### src/rtl/mux_rr_arbiter_if.sv
// Handshake bundle between requesters, the round-robin output stage and the downstream sink.
// The lock vector exists only when MUX_ARB_LOCK_EN is defined.
interface mux_rr_arbiter_if #(
  parameter int N = 4
);
  logic [3:0]   req_valid;
  logic [N-1:0] in [3:0];
  logic         aux;
  logic [3:0]   req_ready;
  logic         out_valid;
  logic         out_ready;
  logic [N-1:0] out_data;
  logic         out_aux;
  logic [1:0]   out_sel;
`ifdef MUX_ARB_LOCK_EN
  logic [3:0]   lock;
`endif

  modport master (
    output req_valid, in, aux, out_ready,
`ifdef MUX_ARB_LOCK_EN
    output lock,
`endif
    input  req_ready, out_valid, out_data, out_aux, out_sel
  );

  modport slave (
    input  req_valid, in, aux, out_ready,
`ifdef MUX_ARB_LOCK_EN
    input  lock,
`endif
    output req_ready, out_valid, out_data, out_aux, out_sel
  );
endinterface

### src/rtl/mux_rr_arbiter.sv
// Four-way round-robin arbiter feeding a single registered output word.
// Define MUX_ARB_LOCK_EN to add per-requester lock that pins the grant to one owner.
//
// state | meaning
// EMPTY | no word held, out_valid=0, any valid requester may load
// FULL  | word held in out_data/out_sel/out_aux, reload only when out_ready=1
module mux_rr_arbiter #(
  parameter int N = 4
) (
  input logic             clk,
  input logic             rst_n,
  mux_rr_arbiter_if.slave bus
);
  typedef enum logic {EMPTY = 1'b0, FULL = 1'b1} state_t;

  state_t     state;
  logic [1:0] ptr;
  logic [1:0] g;
  logic       found;
  logic       load_en;
  logic       transfer;
  logic [3:0] grant;
`ifdef MUX_ARB_LOCK_EN
  logic       locked;
  logic [1:0] lock_owner;
`endif

  assign load_en       = (state == EMPTY) | bus.out_ready;
  assign bus.out_valid = (state == FULL);

  always_comb begin : winner
    logic [1:0] idx;
    found = 1'b0;
    g     = ptr;
    idx   = ptr;
    for (int i = 0; i < 4; i++) begin
      idx = ptr + 2'(i);
      if (!found && bus.req_valid[idx]) begin
        found = 1'b1;
        g     = idx;
      end
    end
`ifdef MUX_ARB_LOCK_EN
    // A held lock overrides the rotating search entirely.
    if (locked) begin
      found = bus.req_valid[lock_owner];
      g     = lock_owner;
    end
`endif
  end

  always_comb begin
    grant = 4'b0000;
    if (found && load_en && rst_n) grant[g] = 1'b1;
  end

  assign bus.req_ready = grant;
  assign transfer      = |grant;

  always_ff @(posedge clk or negedge rst_n) begin
    if (!rst_n) begin
      state        <= EMPTY;
      ptr          <= 2'd0;
      bus.out_data <= {N{1'b0}};
      bus.out_aux  <= 1'b0;
      bus.out_sel  <= 2'd0;
`ifdef MUX_ARB_LOCK_EN
      locked       <= 1'b0;
      lock_owner   <= 2'd0;
`endif
    end else begin
      if (transfer) begin
        state        <= FULL;
        bus.out_data <= bus.in[g];
        bus.out_sel  <= g;
        bus.out_aux  <= (g == 2'd3) ? bus.aux : 1'b0;
`ifdef MUX_ARB_LOCK_EN
        if (locked) begin
          if (!bus.lock[g]) begin
            locked <= 1'b0;
            ptr    <= g + 2'd1;
          end
        end else begin
          ptr <= g + 2'd1;
          if (bus.lock[g]) begin
            locked     <= 1'b1;
            lock_owner <= g;
          end
        end
`else
        ptr <= g + 2'd1;
`endif
      end else if (bus.out_ready && state == FULL) begin
        state <= EMPTY;
      end
    end
  end
endmodule
### src/flat_wrapper.sv
// flat-port wrapper written by rule: the top's interface ports become plain ports
module mux_rr_arbiter_flat 
#(
  parameter int N = 4
)
  (clk, rst_n, bus_req_valid, bus_in, bus_aux, bus_out_ready, bus_req_ready, bus_out_valid, bus_out_data, bus_out_aux, bus_out_sel);
  mux_rr_arbiter_if #(.N(N)) bus_i ();
  input logic clk;
  input logic rst_n;
  input wire logic [$bits(bus_i.req_valid)-1:0] bus_req_valid;
  input wire logic [$bits(bus_i.in)-1:0] bus_in;
  input wire logic [$bits(bus_i.aux)-1:0] bus_aux;
  input wire logic [$bits(bus_i.out_ready)-1:0] bus_out_ready;
  output wire logic [$bits(bus_i.req_ready)-1:0] bus_req_ready;
  output wire logic [$bits(bus_i.out_valid)-1:0] bus_out_valid;
  output wire logic [$bits(bus_i.out_data)-1:0] bus_out_data;
  output wire logic [$bits(bus_i.out_aux)-1:0] bus_out_aux;
  output wire logic [$bits(bus_i.out_sel)-1:0] bus_out_sel;
  assign bus_i.req_valid = bus_req_valid;
  assign bus_i.in = {>>{bus_in}};
  assign bus_i.aux = bus_aux;
  assign bus_i.out_ready = bus_out_ready;
  assign bus_req_ready = bus_i.req_ready;
  assign bus_out_valid = bus_i.out_valid;
  assign bus_out_data = bus_i.out_data;
  assign bus_out_aux = bus_i.out_aux;
  assign bus_out_sel = bus_i.out_sel;
  mux_rr_arbiter #(.N(N)) u_core (.clk(clk), .rst_n(rst_n), .bus(bus_i));
endmodule
### config.mk
export PLATFORM = asap7
export DESIGN_NAME = mux_rr_arbiter_flat
export DESIGN_NICKNAME = d
export VERILOG_FILES = /design/src/rtl/mux_rr_arbiter_if.sv /design/src/rtl/mux_rr_arbiter.sv /design/src/flat_wrapper.sv
export SDC_FILE = /design/constraint.sdc
export NUM_CORES = 1
export LEC_CHECK = 0
export BUFFER_PORTS_ARGS = -buffer_cell BUFx2_ASAP7_75t_R
export CAP_MARGIN = 10
export CORE_UTILIZATION = 49
export CORNER = BC
export DETAILED_ROUTE_END_ITERATION = 8
export MAX_ROUTING_LAYER = M5
export PLACE_DENSITY = 0.78
export SYNTH_ARGS = -nofsm -noshare
export SYNTH_HDL_FRONTEND = slang
export SYNTH_SLANG_ARGS = --single-unit
### constraint.sdc
# times in ps, capacitances in fF
create_clock -name clk -period 225 [get_ports clk]
set_input_delay 22.5 -clock clk [delete_from_list [all_inputs] [get_ports clk]]
set_output_delay 22.5 -clock clk [all_outputs]
set_load 5 [all_outputs]
### asap7_excerpts/config.mk
# From asap7/config.mk (excerpt)
# The design's config.mk overrides what is set with ?=.
export DONT_USE_CELLS          = *x1p*_ASAP7* *xp*_ASAP7*
export DONT_USE_CELLS          += SDF* ICG*
export MIN_ROUTING_LAYER       ?= M2
export MIN_CLK_ROUTING_LAYER   ?= M4
export MAX_ROUTING_LAYER       ?= M7
### asap7_excerpts/tech.lef
# From asap7/lef/asap7_tech_1x_201209.lef (excerpt)
LAYER M1
  TYPE ROUTING ;
  DIRECTION VERTICAL ;
  PITCH 0.036 ;
  WIDTH 0.018 ;
END M1
LAYER M2
  TYPE ROUTING ;
  DIRECTION HORIZONTAL ;
  WIDTH 0.018 ;
  PITCH 0.045 0.036 ;
END M2
LAYER M3
  TYPE ROUTING ;
  DIRECTION VERTICAL ;
  PITCH 0.036 ;
  WIDTH 0.018 ;
END M3
LAYER M4
  TYPE ROUTING ;
  DIRECTION HORIZONTAL ;
  PITCH 0.048 ;
  WIDTH 0.024 ;
END M4
LAYER M5
  TYPE ROUTING ;
  DIRECTION VERTICAL ;
  PITCH 0.048 ;
  WIDTH 0.024 ;
END M5
LAYER M6
  TYPE ROUTING ;
  DIRECTION HORIZONTAL ;
  PITCH 0.064 ;
  WIDTH 0.032 ;
END M6
LAYER M7
  TYPE ROUTING ;
  DIRECTION VERTICAL ;
  PITCH 0.064 ;
  WIDTH 0.032 ;
  TYPE ROUTING ;
  DIRECTION VERTICAL ;
END M7
# From asap7/lef/asap7sc7p5t_28_R_1x_220121a.lef (excerpt)
SITE asap7sc7p5t
  CLASS CORE ;
  SIZE 0.054 BY 0.270 ;
END asap7sc7p5t
### asap7_excerpts/setRC.tcl
# From asap7/setRC.tcl (excerpt)
# Resistance in kohm and capacitance in fF, per um of wire. Final timing uses extracted values instead.
set_layer_rc -layer M2 -resistance 4.62311E-02 -capacitance 1.84542E-01
set_layer_rc -layer M3 -resistance 3.63251E-02 -capacitance 1.53955E-01
set_layer_rc -layer M4 -resistance 2.03083E-02 -capacitance 1.89434E-01
set_layer_rc -layer M5 -resistance 1.93005E-02 -capacitance 1.71593E-01
set_layer_rc -layer M6 -resistance 1.18619E-02 -capacitance 1.76146E-01
set_layer_rc -layer M7 -resistance 1.25311E-02 -capacitance 1.47030E-01
set_wire_rc -signal -resistance 3.23151E-02 -capacitance 1.73323E-01
set_wire_rc -clock -resistance 5.13971E-02 -capacitance 1.44549E-01
### asap7_excerpts/cells.lib
/* Parts of the Liberty data used for synthesis and timing (excerpt, values as in the source). It
   holds, for a selection of cell families, the type with the most total area after synthesis of run
   1. It also covers part of the worst setup path after synthesis of run 1. Some of that path's arcs
   have their delay table, with only the index points near the path's slews and loads. Of an arc's
   conditions, only those that set its delay on the path are kept. Units and nominal conditions, the
   same in each file, are given once. Everything else is left out. */
/* asap7/lib/NLDM/asap7sc7p5t_AO_RVT_FF_nldm_211120.lib.gz */
library (asap7sc7p5t_AO_RVT_FF_nldm_211120) {
  delay_model : table_lookup;
  capacitive_load_unit (1,ff);
  leakage_power_unit : "1pW";
  time_unit : "1ps";
  voltage_unit : "1V";
  input_threshold_pct_fall : 50;
  input_threshold_pct_rise : 50;
  nom_temperature : 0;
  nom_voltage : 0.77;
  output_threshold_pct_fall : 50;
  output_threshold_pct_rise : 50;
  slew_lower_threshold_pct_fall : 10;
  slew_lower_threshold_pct_rise : 10;
  slew_upper_threshold_pct_fall : 90;
  slew_upper_threshold_pct_rise : 90;
  operating_conditions (PVT_0P77V_0C) {
    process : 1;
    temperature : 0;
    voltage : 0.77;
  }
  lu_table_template (delay_template_7x7_x1) {
    variable_1 : input_net_transition;
    variable_2 : total_output_net_capacitance;
  }
  cell (AO32x2_ASAP7_75t_R) {
    area : 0.13122;
    pin (Y) {
      direction : output;
      function : "(A1 * A2 * A3) + (B1 * B2)";
      timing () {
        related_pin : "A3";
        timing_sense : positive_unate;
        timing_type : combinational;
        when : "(A1 * A2 * B1 * !B2)";
        cell_fall (delay_template_7x7_x1) {
          index_1 ("5, 10");
          index_2 ("2.88, 5.76, 11.52");
          values ( \
            "29.7058, 34.3485, 42.1359", \
            "30.8983, 35.5375, 43.3161" \
          );
        }
      }
    }
    pin (A1) {
      direction : input;
      capacitance : 0.561922;
    }
    pin (A2) {
      direction : input;
      capacitance : 0.469544;
    }
    pin (A3) {
      direction : input;
      capacitance : 0.517215;
    }
    pin (B1) {
      direction : input;
      capacitance : 0.487359;
    }
    pin (B2) {
      direction : input;
      capacitance : 0.443631;
    }
  }
  cell (AOI211x1_ASAP7_75t_R) {
    area : 0.17496;
    leakage_power () {
      value : 49.4074;
    }
    pin (Y) {
      direction : output;
      function : "(!A1 * !B * !C) + (!A2 * !B * !C)";
    }
    pin (A1) {
      direction : input;
      capacitance : 0.91577;
    }
    pin (A2) {
      direction : input;
      capacitance : 0.997;
    }
    pin (B) {
      direction : input;
      capacitance : 0.975073;
    }
    pin (C) {
      direction : input;
      capacitance : 1.05968;
    }
  }
}
/* asap7/lib/NLDM/asap7sc7p5t_INVBUF_RVT_FF_nldm_220122.lib.gz */
library (asap7sc7p5t_INVBUF_RVT_FF_nldm_211120) {
  lu_table_template (delay_template_7x7_x1) {
    variable_1 : input_net_transition;
    variable_2 : total_output_net_capacitance;
  }
  cell (BUFx3_ASAP7_75t_R) {
    area : 0.08748;
    pin (Y) {
      direction : output;
      function : "A";
      timing () {
        related_pin : "A";
        timing_sense : positive_unate;
        timing_type : combinational;
        cell_fall (delay_template_7x7_x1) {
          index_1 ("5, 10, 20");
          index_2 ("2.88, 5.76, 11.52");
          values ( \
            "13.7857, 16.5021, 21.2998", \
            "15.4008, 18.1104, 22.91", \
            "18.4813, 21.196, 26.0084" \
          );
        }
      }
    }
    pin (A) {
      direction : input;
      capacitance : 0.693513;
    }
  }
  cell (INVx1_ASAP7_75t_R) {
    area : 0.04374;
    leakage_power () {
      value : 32.6162;
    }
    pin (Y) {
      direction : output;
      function : "!A";
    }
    pin (A) {
      direction : input;
      capacitance : 0.683716;
    }
  }
}
/* asap7/lib/NLDM/asap7sc7p5t_SIMPLE_RVT_FF_nldm_211120.lib.gz */
library (asap7sc7p5t_SIMPLE_RVT_FF_nldm_250407) {
  lu_table_template (delay_template_7x7) {
    variable_1 : input_net_transition;
    variable_2 : total_output_net_capacitance;
  }
  cell (NOR2x1_ASAP7_75t_R) {
    area : 0.08748;
    pin (Y) {
      direction : output;
      function : "(!A * !B)";
      timing () {
        related_pin : "B";
        timing_sense : negative_unate;
        timing_type : combinational;
        cell_rise (delay_template_7x7) {
          index_1 ("5, 10, 20");
          index_2 ("1.44, 2.88, 5.76, 11.52");
          values ( \
            "7.93538, 11.7201, 19.1487, 33.8854", \
            "9.4301, 13.2457, 20.7021, 35.4657", \
            "11.9025, 16.3684, 23.8618, 38.6546" \
          );
        }
      }
    }
    pin (A) {
      direction : input;
      capacitance : 1.08944;
    }
    pin (B) {
      direction : input;
      capacitance : 1.10419;
    }
  }
  cell (OR2x2_ASAP7_75t_R) {
    area : 0.08748;
    pin (Y) {
      direction : output;
      function : "(A) + (B)";
      timing () {
        related_pin : "A";
        timing_sense : positive_unate;
        timing_type : combinational;
        cell_fall (delay_template_7x7) {
          index_1 ("10, 20, 40");
          index_2 ("1.44, 2.88, 5.76");
          values ( \
            "17.8061, 20.2612, 24.362", \
            "20.041, 22.4971, 26.5933", \
            "23.4809, 26.0188, 30.2268" \
          );
        }
      }
    }
    pin (A) {
      direction : input;
      capacitance : 0.574119;
    }
    pin (B) {
      direction : input;
      capacitance : 0.572042;
    }
  }
  cell (OR3x2_ASAP7_75t_R) {
    area : 0.10206;
    pin (Y) {
      direction : output;
      function : "(A) + (B) + (C)";
      timing () {
        related_pin : "A";
        timing_sense : positive_unate;
        timing_type : combinational;
        cell_fall (delay_template_7x7) {
          index_1 ("10, 20, 40, 80");
          index_2 ("1.44, 2.88, 5.76");
          values ( \
            "23.9562, 26.8677, 31.597", \
            "26.8068, 29.7121, 34.4338", \
            "32.2855, 35.246, 39.9826", \
            "40.2805, 43.2826, 48.1743" \
          );
        }
      }
    }
    pin (A) {
      direction : input;
      capacitance : 0.654571;
    }
    pin (B) {
      direction : input;
      capacitance : 0.613134;
    }
    pin (C) {
      direction : input;
      capacitance : 0.643408;
    }
  }
}
/* asap7/lib/NLDM/asap7sc7p5t_SEQ_RVT_FF_nldm_220123.lib */
library (asap7sc7p5t_SEQ_RVT_FF_nldm_220123) {
  lu_table_template (delay_template_7x7) {
    variable_1 : input_net_transition;
    variable_2 : total_output_net_capacitance;
  }
  cell (DFFASRHQNx1_ASAP7_75t_R) {
    area : 0.37908;
    leakage_power () {
      value : 190.671;
    }
    pin (QN) {
      direction : output;
      function : "IQN";
      timing () {
        related_pin : "CLK";
        timing_sense : non_unate;
        timing_type : rising_edge;
        cell_fall (delay_template_7x7) {
          index_1 ("5, 10, 20");
          index_2 ("2.88, 5.76, 11.52");
          values ( \
            "46.7566, 56.3899, 71.9257", \
            "48.2945, 57.9249, 73.4601", \
            "51.0991, 60.73, 76.2625" \
          );
        }
      }
    }
    pin (CLK) {
      direction : input;
      capacitance : 0.503152;
    }
    pin (D) {
      direction : input;
      capacitance : 0.623429;
    }
    pin (RESETN) {
      direction : input;
      capacitance : 0.802909;
    }
    pin (SETN) {
      direction : input;
      capacitance : 1.16446;
    }
    ff (IQN,IQNN) {
      clear : "!SETN";
      clocked_on : "CLK";
      next_state : "!D";
      preset : "!RESETN";
    }
  }
}
; ---- Cells and area after synthesis of run 1, for the excerpt's cell types
[synth_cells_by_type]
columns = cell, n, total_area_um2
row1 = DFFASRHQNx1, 10, 3.791
row2 = AOI211x1, 8, 1.400
row3 = INVx1, 16, 0.700
row4 = NOR2x1, 3, 0.262
row5 = OR3x2, 2, 0.204
row6 = BUFx3, 2, 0.175
row7 = AO32x2, 1, 0.131
row8 = OR2x2, 1, 0.087
row9 = types not in the excerpt (20), 44, 4.841
row10 = all cells, 87, 11.591

; ---- Cell delays on the worst setup path before layout of run 1
; No wires, ideal clock.
[synth_path_start]
path_kind = reg2out
launch_clk_at_ps = 0.0
[synth_path_arcs]
columns = cell, pins, edges, input_slew_ps, load_cap_fF, arc_delay_ps, out_arrival_ps
row1 = DFFASRHQNx1, CLK to QN, rise to fall, 0.0, 3.46, 47.2, 47.2
row2 = OR3x2, A to Y, fall to fall, 29.6, 0.51, 27.5, 74.7
row3 = AO32x2, A3 to Y, fall to fall, 8.0, 3.99, 32.2, 106.9
row4 = OR2x2, A to Y, fall to fall, 16.9, 0.69, 18.1, 125.0
row5 = BUFx3, A to Y, fall to fall, 6.3, 6.10, 17.2, 142.2
row6 = NOR2x1, B to Y, fall to rise, 13.3, 5.00, 19.8, 162.0
[synth_path_end]
t_arrival_ps = 162.0
required_ps = 202.5
path_slack_ps = 40.5

==> results of run 1 <==
## power breakdown
part | switching (mW) | internal (mW)
Sequential | 0.0209 | 0.102
Clock | 0.0247 | 0.0377
Combinational | 0.142 | 0.112
Total | 0.187 | 0.252
## final timing paths
path	end	slack [ps]	cells after the start
max in group asynchronous	u_core.bus.out_data[3]	210	2
worst min-delay path	u_core.bus.out_sel[1]	4	2
worst max-delay path	bus_req_ready[1]	7	5
min in group clk	u_core.bus.out_data[1]	10	3
worst max register to register	u_core.bus.out_data[0]	35	6
worst min register to register	u_core.bus.out_sel[1]	40	1
## worst max-delay path, delay by kind of cell, from the launching register on
kind / cells / cell delay (ps)
buf+inv: 1 / 18
simple gates: 3 / 74
compound gates: 1 / 18
flops: 1 / 54
## timing repair
action	CTS	global route
setup buffers	1	3
pin swaps	0	2
gates resized for setup	0	1
hold buffers	1	0
hold endpoints to repair	10	0
endpoints found under the setup margin	2	4
## flip-flops by register name, indices dropped and copies added, names as in the netlist
signal / cells
u_core.bus.out_sel: 2
u_core.ptr: 2
u_core.bus.out_data: 4
u_core.bus.out_aux: 1
u_core.bus.out_valid: 1
## kinds of logic after synthesis
group | count (synthesis)
buffers and inverters | 21
AO/OA/AOI/OAI | 26
other | 1
flip-flops | 10
XOR/XNOR | 1
AND/OR/NAND/NOR | 28
## area by class of cell
type / count / area [um^2] / share of cell area
tie: 10 / 0.437 / 0.0269
inverter: 17 / 0.758 / 0.0466
timing repair buffer: 43 / 3.24 / 0.199
clock buffer: 4 / 0.394 / 0.0242
tap: 34 / 0.991 / 0.0609
multi-input combinational: 55 / 6.68 / 0.410
sequential: 10 / 3.79 / 0.233
## synth_stat cells (all sizes together)
library cell / instances
XNOR2: 1
BUF: 4
AO32: 1
DFFASRHQN: 10
OA211: 4
INV: 17
AO22: 2
NAND2: 4
OR4: 1
AND2: 6
AOI21: 2
OAI21: 1
NAND3: 4
TIEHI: 1
AO21: 5
AOI211: 8
NOR2: 3
OA21: 2
OR2: 1
AND3: 5
OR3: 3
AOI22: 1
NOR3: 1
## layer usage
metal  up-vias  GRT usage  routed length (um)
M2         488      0.145                  95
M7           -          -                   0
M6           0          -                   0
M4          26     0.0240                  20
M5           0     0.0403                  19
M1         390          -                   -
M3          61      0.127                 116
## layout by cell type, fill, tap and decap left out
| master | netlist | final |
|---|---|---|
| AND2x2 | 4 | 4 |
| AND2x4 | 2 | 2 |
| AND3x1 | 5 | 5 |
| AO21x1 | 5 | 5 |
| AO22x1 | 2 | 2 |
| AO32x2 | 1 | 1 |
| AOI211x1 | 8 | 8 |
| AOI21x1 | 2 | 2 |
| AOI22x1 | 1 | 1 |
| BUFx2 | 0 | 39 |
| BUFx3 | 2 | 7 |
| BUFx8 | 0 | 1 |
| DFFASRHQNx1 | 10 | 10 |
| INVx1 | 16 | 16 |
| INVx2 | 1 | 1 |
| NAND2x1 | 3 | 3 |
| NAND2x2 | 1 | 1 |
| NAND3x1 | 4 | 4 |
| NOR2x1 | 3 | 3 |
| NOR3x1 | 1 | 1 |
| OA211x2 | 4 | 4 |
| OA21x2 | 2 | 2 |
| OAI21x1 | 1 | 1 |
| OR2x6 | 0 | 1 |
| OR3x1 | 1 | 1 |
| OR3x2 | 2 | 2 |
| OR4x1 | 1 | 1 |
| TIEHIx1 | 1 | 10 |
| XNOR2x2 | 1 | 1 |
## per-stage QoR
step	setup slack, ps	std cells	power (mW)	hold slack [ps]	util
finish	7.29	173	0.439	4.44	0.738
floorplan	40.5	96	0.308	5.60	-
detailed placement	32.2	164	0.360	27.0	0.697
CTS	2.25	170	0.428	4.71	0.722
global route	0.123	173	0.453	4.98	0.738
global placement	32.6	164	0.359	27.2	0.697
==> flow_summary.yaml, run 1 <==
job:
  cap_violations: 0
clocking:
  clk_latency_ps: 29
  cts-buffers-inserted: 3
  clock-sinks: 10
  clk_pin_slew_ps: 16
  htreeDepth: 1
  clock-root-buffer: "BUFx2"
  cts_tree: "done"
  clk_path_buf_depth: 2
synth:
  synth_top_cell_by_area: "DFFASRHQNx1"
  synth_comb_area_leader: "compound AO/OA/AOI/OAI gates"
  yosys.area_share.adder: 0
  ys_types: 28
  netlist_instances: 87
  yosys.area.top_type_share: 0.327
  synth_xor_area_frac: 0.0138
  seq_area_frac_synth: 0.327
  synth.area.top_cells: "DFFASRHQNx1, AOI211x1, INVx1"
  synth-compound-area-share: 0.293
  synth_seq_cells: 10
  yosys_warnings: 1
  syn_area_um2: 11.6
  yosys.area_share.simple: 0.262
  synth_area_per_cell_um2: 0.133
timing:
  drv_slew: 0
  skew_ps: 1.31
  slew_headroom: 0.880
  setup_viol: 0
  max_freq_mhz: 4590
  worst_pin_slew_ps: 38.3
  period_needed_ps: 218
  grt_setup_unrepaired: "false"
  hold_violations: 0
  tns_ps: 0
  fin_crit_sh: 0.968
die:
  fp.dieH_um: 6.86
  chipWidth_um: 6.86
  io_pins: 36
  rows: 17
  initial_core_util: 0.525
  core_um2: 22.1
  die_area_um2: 47.1
cells_and_area:
  n_antenna_cell: 0
  area_delta_synth_final_pct: 40.5
  n_fill_cell: 132
  fin_nets: 164
  design_area_um2: 16.3
  layout-drive-gt1-share: 0.475
grt:
  grt_pass1_vias: 926
  grt_pass1_wl_um: 417
  grt-ovfl-total: 0
  track_usage: 0.0887
  grt_max_degree: 12
hold_path:
  hp-class: "primary input to async pin"
drt:
  drc: 0
  antenna_left: 0
  drtPass1Iterations: 2
  vias_per_cell: 5.58
  drt_iter0_drc: 12
  wl_per_cell_um: 1.45
  vias: 965
  drt-total-wl_um: 251
power:
  p_leak_nw: 8.33
  cellPowerDensity_nw_per_um2: 26900
  ir_drop_mv: 9.50
setup_path:
  arrival_ps: 195
  crit_fanout: 7
  crit_path_cell_trace: "OR3x2, AOI22x1, AND2x2, AND2x2, BUFx2"
  path_common_cell: "AND2x2"
  max_stage_delay_ps: 54
  critPathCaptureType: "output pin"
  critPathRequiredTime_ps: 203
  cp-startpoint: "u_core.ptr[0]"
  path_class: "flip-flop to output pin"
  r2r_start: "u_core.ptr[0]"
  crit_path_start_kind: "flip-flop"
  cp_slowest_cell: "DFFASRHQNx1"
place:
  post-dp-hpwl_um: 204
  numPortBuffers: 35
  gp_congestion: 0.541
  dpl-instance-area_um2: 15.4
run_status:
  outcome: "finished clean"
(Power assumes the default switching activity.)
==> run 2, diff against run 1 <==
--- a/config.mk
+++ b/config.mk
@@ -7,11 +7,11 @@
 export LEC_CHECK = 0
 export BUFFER_PORTS_ARGS = -buffer_cell BUFx2_ASAP7_75t_R
 export CAP_MARGIN = 10
-export CORE_UTILIZATION = 49
+export CORE_UTILIZATION = 53
 export CORNER = BC
 export DETAILED_ROUTE_END_ITERATION = 8
 export MAX_ROUTING_LAYER = M5
-export PLACE_DENSITY = 0.78
+export PLACE_DENSITY = 0.85
 export SYNTH_ARGS = -nofsm -noshare
 export SYNTH_HDL_FRONTEND = slang
 export SYNTH_SLANG_ARGS = --single-unit
==> constraint.sdc (replaced) <==
# times in ps, capacitances in fF
create_clock -name clk -period 265 [get_ports clk]
set_input_delay 26.5 -clock clk [delete_from_list [all_inputs] [get_ports clk]]
set_output_delay 26.5 -clock clk [all_outputs]
set_load 5 [all_outputs]
==> flow_summary.yaml, run 2 (same netlist as run 1, synthesis figures left out) <==
cells_and_area:
  layout-drive-gt1-share: 0.451
  n_fill_cell: 117
  largest_register_ffs: 4
  final_cell_mix: "BUFx2, INVx1, DFFASRHQNx1, TIEHIx1, AOI211x1"
  stdcell_count: 167
  seq_area_um2: 3.79
  area_delta_synth_final_pct: 34.5
  multi_input_area_um2: 6.59
  top_regs: "u_core.bus.out_data: 4 flops, u_core.bus.out_sel: 2 flops, u_core.ptr: 2 flops"
  fin_nets: 159
  n_antenna_cell: 0
  max_flop_register: "u_core.bus.out_data"
  final_common_cell: "BUFx2"
die:
  rows: 17
  chipWidth_um: 6.68
  die_area_um2: 44.6
  fp.dieH_um: 6.68
  io_pins: 36
  core_um2: 21.3
  initial_core_util: 0.544
timing:
  fin_crit_sh: 0.868
  hold_violations: 0
  skew_ps: 1.21
  tns_ps: 0
  period_needed_ps: 230
  grt_setup_unrepaired: "false"
  worst_pin_slew_ps: 68.8
  setup_viol: 0
  drv_slew: 0
  slew_headroom: 0.785
  max_freq_mhz: 4350
run_status:
  outcome: "finished clean"
clocking:
  clk_path_buf_depth: 2
  clock-sinks: 10
  cts-buffers-inserted: 3
  clock-root-buffer: "BUFx2"
  clk_pin_slew_ps: 12
  htreeDepth: 1
  cts_hold_buffers: 1
  clk_latency_ps: 28
  cts_tree: "done"
  cts_resized: 0
  postCtsSetupBuffers: 0
drt:
  vias: 979
  antenna_left: 0
  drt_iter0_drc: 42
  vias_per_cell: 5.86
  wl_per_cell_um: 1.47
  drtPass1Iterations: 2
  drc: 0
  drt-total-wl_um: 245
setup_path:
  arrival_ps: 203
  crit_path_start_kind: "flip-flop"
  path_class: "flip-flop to output pin"
  critPathCaptureType: "output pin"
  crit_fanout: 7
  critPathRequiredTime_ps: 239
grt:
  grt-ovfl-total: 0
  track_usage: 0.0980
  grt_pass1_wl_um: 416
  grt_pass1_vias: 989
  grt_max_degree: 12
hold_path:
  hp-class: "primary input to async pin"
power:
  ir_drop_mv: 7.28
  p_leak_nw: 7.63
  cellPowerDensity_nw_per_um2: 21700
job:
  cap_violations: 0
place:
  gp_congestion: 0.525
  post-dp-hpwl_um: 211
  numPortBuffers: 35
  dpl.cell_count: 163
==> run 2: cell types whose count changed in the layout (fill, tap and decap cells not counted), sizes merged <==
cell	change
BUF	-6
==> run 2: metal layers <==
| layer | GRT usage | share of wire | wire length, um |
|---|---|---|---|
| M6 | - | 0 | 0 |
| M4 | 0.0253 | 0.10 | 25 |
| M2 | 0.140 | 0.32 | 78 |
| M3 | 0.158 | 0.49 | 121 |
| M7 | - | 0 | 0 |
| M5 | 0.0458 | 0.078 | 19 |
==> run 2: worst max-delay path, cell delays in order, from the launching register on <==
cell	delay, ps
DFFASRHQNx1	56
OR3x2	32
AOI22x1	20
AND2x2	29
AND2x2	17
BUFx2	19
==> run 2: cell type report <==
class                           count  area share
Sequential cell                    10       0.243
Clock buffer                        3      0.0140
Tap cell                           34      0.0636
Timing Repair Buffer               38       0.180
Inverter                           17      0.0486
Tie cell                           10      0.0281
Multi-Input combinational cell     55       0.423
==> run 2: power breakdown <==
group | switching, mW | internal, mW
sequential | 0.0188 | 0.0866
combinational | 0.118 | 0.0824
clock | 0.0171 | 0.0152
total | 0.154 | 0.184
==> run 2: through the flow <==
stage	worst slack, ps	cell area (um^2)	power (mW)	hold slack (ps)	utilization
after floorplan	76.5	12.0	0.261	9.60	-
after global placement	69.5	15.3	0.303	31.4	0.718
after global routing	27.7	15.6	0.350	8.53	0.731
final	35.0	15.6	0.338	9.18	0.731
after detailed placement	66.9	15.3	0.307	31.3	0.718
after CTS	35.2	15.6	0.339	9.43	0.731
==> run 2: path summary, 6_finish.rpt <==
| kind | startpoint | to | slack, ps | cells past startpoint |
|---|---|---|---|---|
| setup reg to reg | u_core.ptr[0] | u_core.bus.out_data[1] | 66 | 6 |
| max in group asynchronous | rst_n | u_core.bus.out_data[3] | 245 | 2 |
| hold reg to reg | u_core.bus.out_sel[1] | u_core.bus.out_sel[1] | 41 | 1 |
| hold / removal | rst_n | u_core.bus.out_valid | 9 | 2 |
| setup / recovery | u_core.ptr[0] | bus_req_ready[1] | 35 | 5 |
| min in group clk | bus_in[10] | u_core.bus.out_data[2] | 16 | 3 |
==> run 3, diff against run 2 <==
--- a/config.mk
+++ b/config.mk
@@ -7,11 +7,13 @@
 export LEC_CHECK = 0
 export BUFFER_PORTS_ARGS = -buffer_cell BUFx2_ASAP7_75t_R
 export CAP_MARGIN = 10
-export CORE_UTILIZATION = 53
+export CORE_UTILIZATION = 55
 export CORNER = BC
+export CTS_BUF_LIST = BUFx4_ASAP7_75t_R BUFx8_ASAP7_75t_R
 export DETAILED_ROUTE_END_ITERATION = 8
 export MAX_ROUTING_LAYER = M5
-export PLACE_DENSITY = 0.85
+export PLACE_DENSITY = 0.87
+export SETUP_SLACK_MARGIN = 50.0
 export SYNTH_ARGS = -nofsm -noshare
 export SYNTH_HDL_FRONTEND = slang
 export SYNTH_SLANG_ARGS = --single-unit
==> flow_summary.yaml, run 3 (same netlist as run 1, synthesis figures left out) <==
cells_and_area:
  layout-drive-gt1-share: 0.500
  n_fill_cell: 91
  fin_nets: 168
  largest_register_ffs: 4
  stdcell_count: 174
  top_regs: "u_core.bus.out_data: 4 flops, u_core.bus.out_sel: 2 flops, u_core.ptr: 2 flops"
  area_delta_synth_final_pct: 45.5
  max_flop_register: "u_core.bus.out_data"
  final_common_cell: "BUFx2"
  final_util: 0.861
  final_cell_mix: "BUFx2, INVx1, BUFx3, DFFASRHQNx1, TIEHIx1"
  n_antenna_cell: 0
timing:
  fin_crit_sh: 0.812
  tns_ps: 0
  timing.hold.ws_ps: 2.72
  skew_ps: 1.20
  max_freq_mhz: 4650
  worst_pin_slew_ps: 73.6
  grt_setup_unrepaired: "true"
  setup_viol: 0
  hold_violations: 0
  drv_slew: 0
  period_needed_ps: 215
  slew_headroom: 0.770
die:
  fp.dieH_um: 6.59
  chipWidth_um: 6.59
  io_pins: 36
  rows: 16
  die_area_um2: 43.4
  core_um2: 19.6
  initial_core_util: 0.591
job:
  cap_violations: 0
setup_path:
  crit_fanout: 3
  path_class: "flip-flop to output pin"
  critPathRequiredTime_ps: 239
  crit_path_start_kind: "flip-flop"
  critPathCaptureType: "output pin"
  arrival_ps: 189
power:
  ir_drop_mv: 8.59
  cellPowerDensity_nw_per_um2: 23300
  p_leak_nw: 9.11
drt:
  drtPass1Iterations: 2
  vias: 1044
  route.m4.wl_um: 27
  highest_layer: "M5"
  drc: 0
  wl_per_cell_um: 1.67
  drt-total-wl_um: 290
  vias_per_cell: 6.00
  m2Wirelength_um: 99
  antenna_left: 0
  drt_iter0_drc: 31
  m3_length_um: 143
clocking:
  cts-buffers-inserted: 3
  clk_path_buf_depth: 2
  clk_pin_slew_ps: 11
  cts_tree: "done"
  clock-root-buffer: "BUFx4"
  clk_latency_ps: 35
  htreeDepth: 1
  clock-sinks: 10
hold_path:
  hp-class: "primary input to async pin"
grt:
  grt-ovfl-total: 0
  track_usage: 0.117
  grt_max_degree: 12
  grt_pass1_wl_um: 482
  grt_pass1_vias: 1010
run_status:
  outcome: "finished clean"
place:
  dpl.cell_count: 161
  gp_congestion: 0.521
  post-dp-hpwl_um: 209
  numPortBuffers: 35
## run 3: what timing repair did
item | in CTS | in global routing
hold buffers | 1 | 0
setup endpoints to repair | 4 | 4
setup buffers | 9 | 0
gates resized for setup | 6 | 5
endpoints found under the hold margin | 10 | 0
pin swaps | 5 | 5
## run 3: worst max-delay path: stages, from the launching register on
cell and delay (ps):
DFFASRHQNx1 48, OR3x2 27, AO32x2 31, AND2x4 16
AND2x2 15, BUFx4f 15
## run 3: metrics by stage
stage          power (mW)  instance area (um^2)  setup slack [ps]
2_1_floorplan       0.261                  12.0              76.5
3_3_place_gp        0.304                  15.2              69.8
3_5_place_dp        0.307                  15.2              68.1
4_1_cts             0.385                  16.7              50.6
5_1_grt             0.405                  16.9              45.6
6_report            0.392                  16.9              49.8
## run 3: path summary, 6_finish.rpt
check	startpoint	end	slack (ps)	cells after the start
max	u_core.ptr[1]	bus_req_ready[0]	50	5
min	rst_n	u_core.bus.out_data[2]	3	2
max reg2reg	u_core.ptr[0]	u_core.bus.out_data[3]	65	7
min reg2reg	u_core.bus.out_sel[1]	u_core.bus.out_sel[1]	41	1
max in group asynchronous	rst_n	u_core.ptr[0]	252	2
min in group clk	bus_in[8]	u_core.bus.out_data[0]	10	3
## run 3: power by group
part           total, mW  internal [mW]  switching, mW
combinational      0.243          0.112          0.131
sequential         0.104         0.0867         0.0170
clock             0.0452         0.0270         0.0182
## run 3: routing by layer
layer,vias to the layer above,track usage
M1,397,-
M2,537,0.189
M3,83,0.174
M4,27,0.0287
M5,0,0.0487
M6,0,-
M7,-,-
## run 3: final cells by class
cell class	instances	area [um^2]	share of cell area
clock buffers	3	0.306	0.0182
inverters	17	0.758	0.0449
multi-input cells	55	6.85	0.406
flip-flops and latches	10	3.79	0.225
well taps	32	0.933	0.0553
tie cells	10	0.437	0.0259
repair buffers	47	3.79	0.225
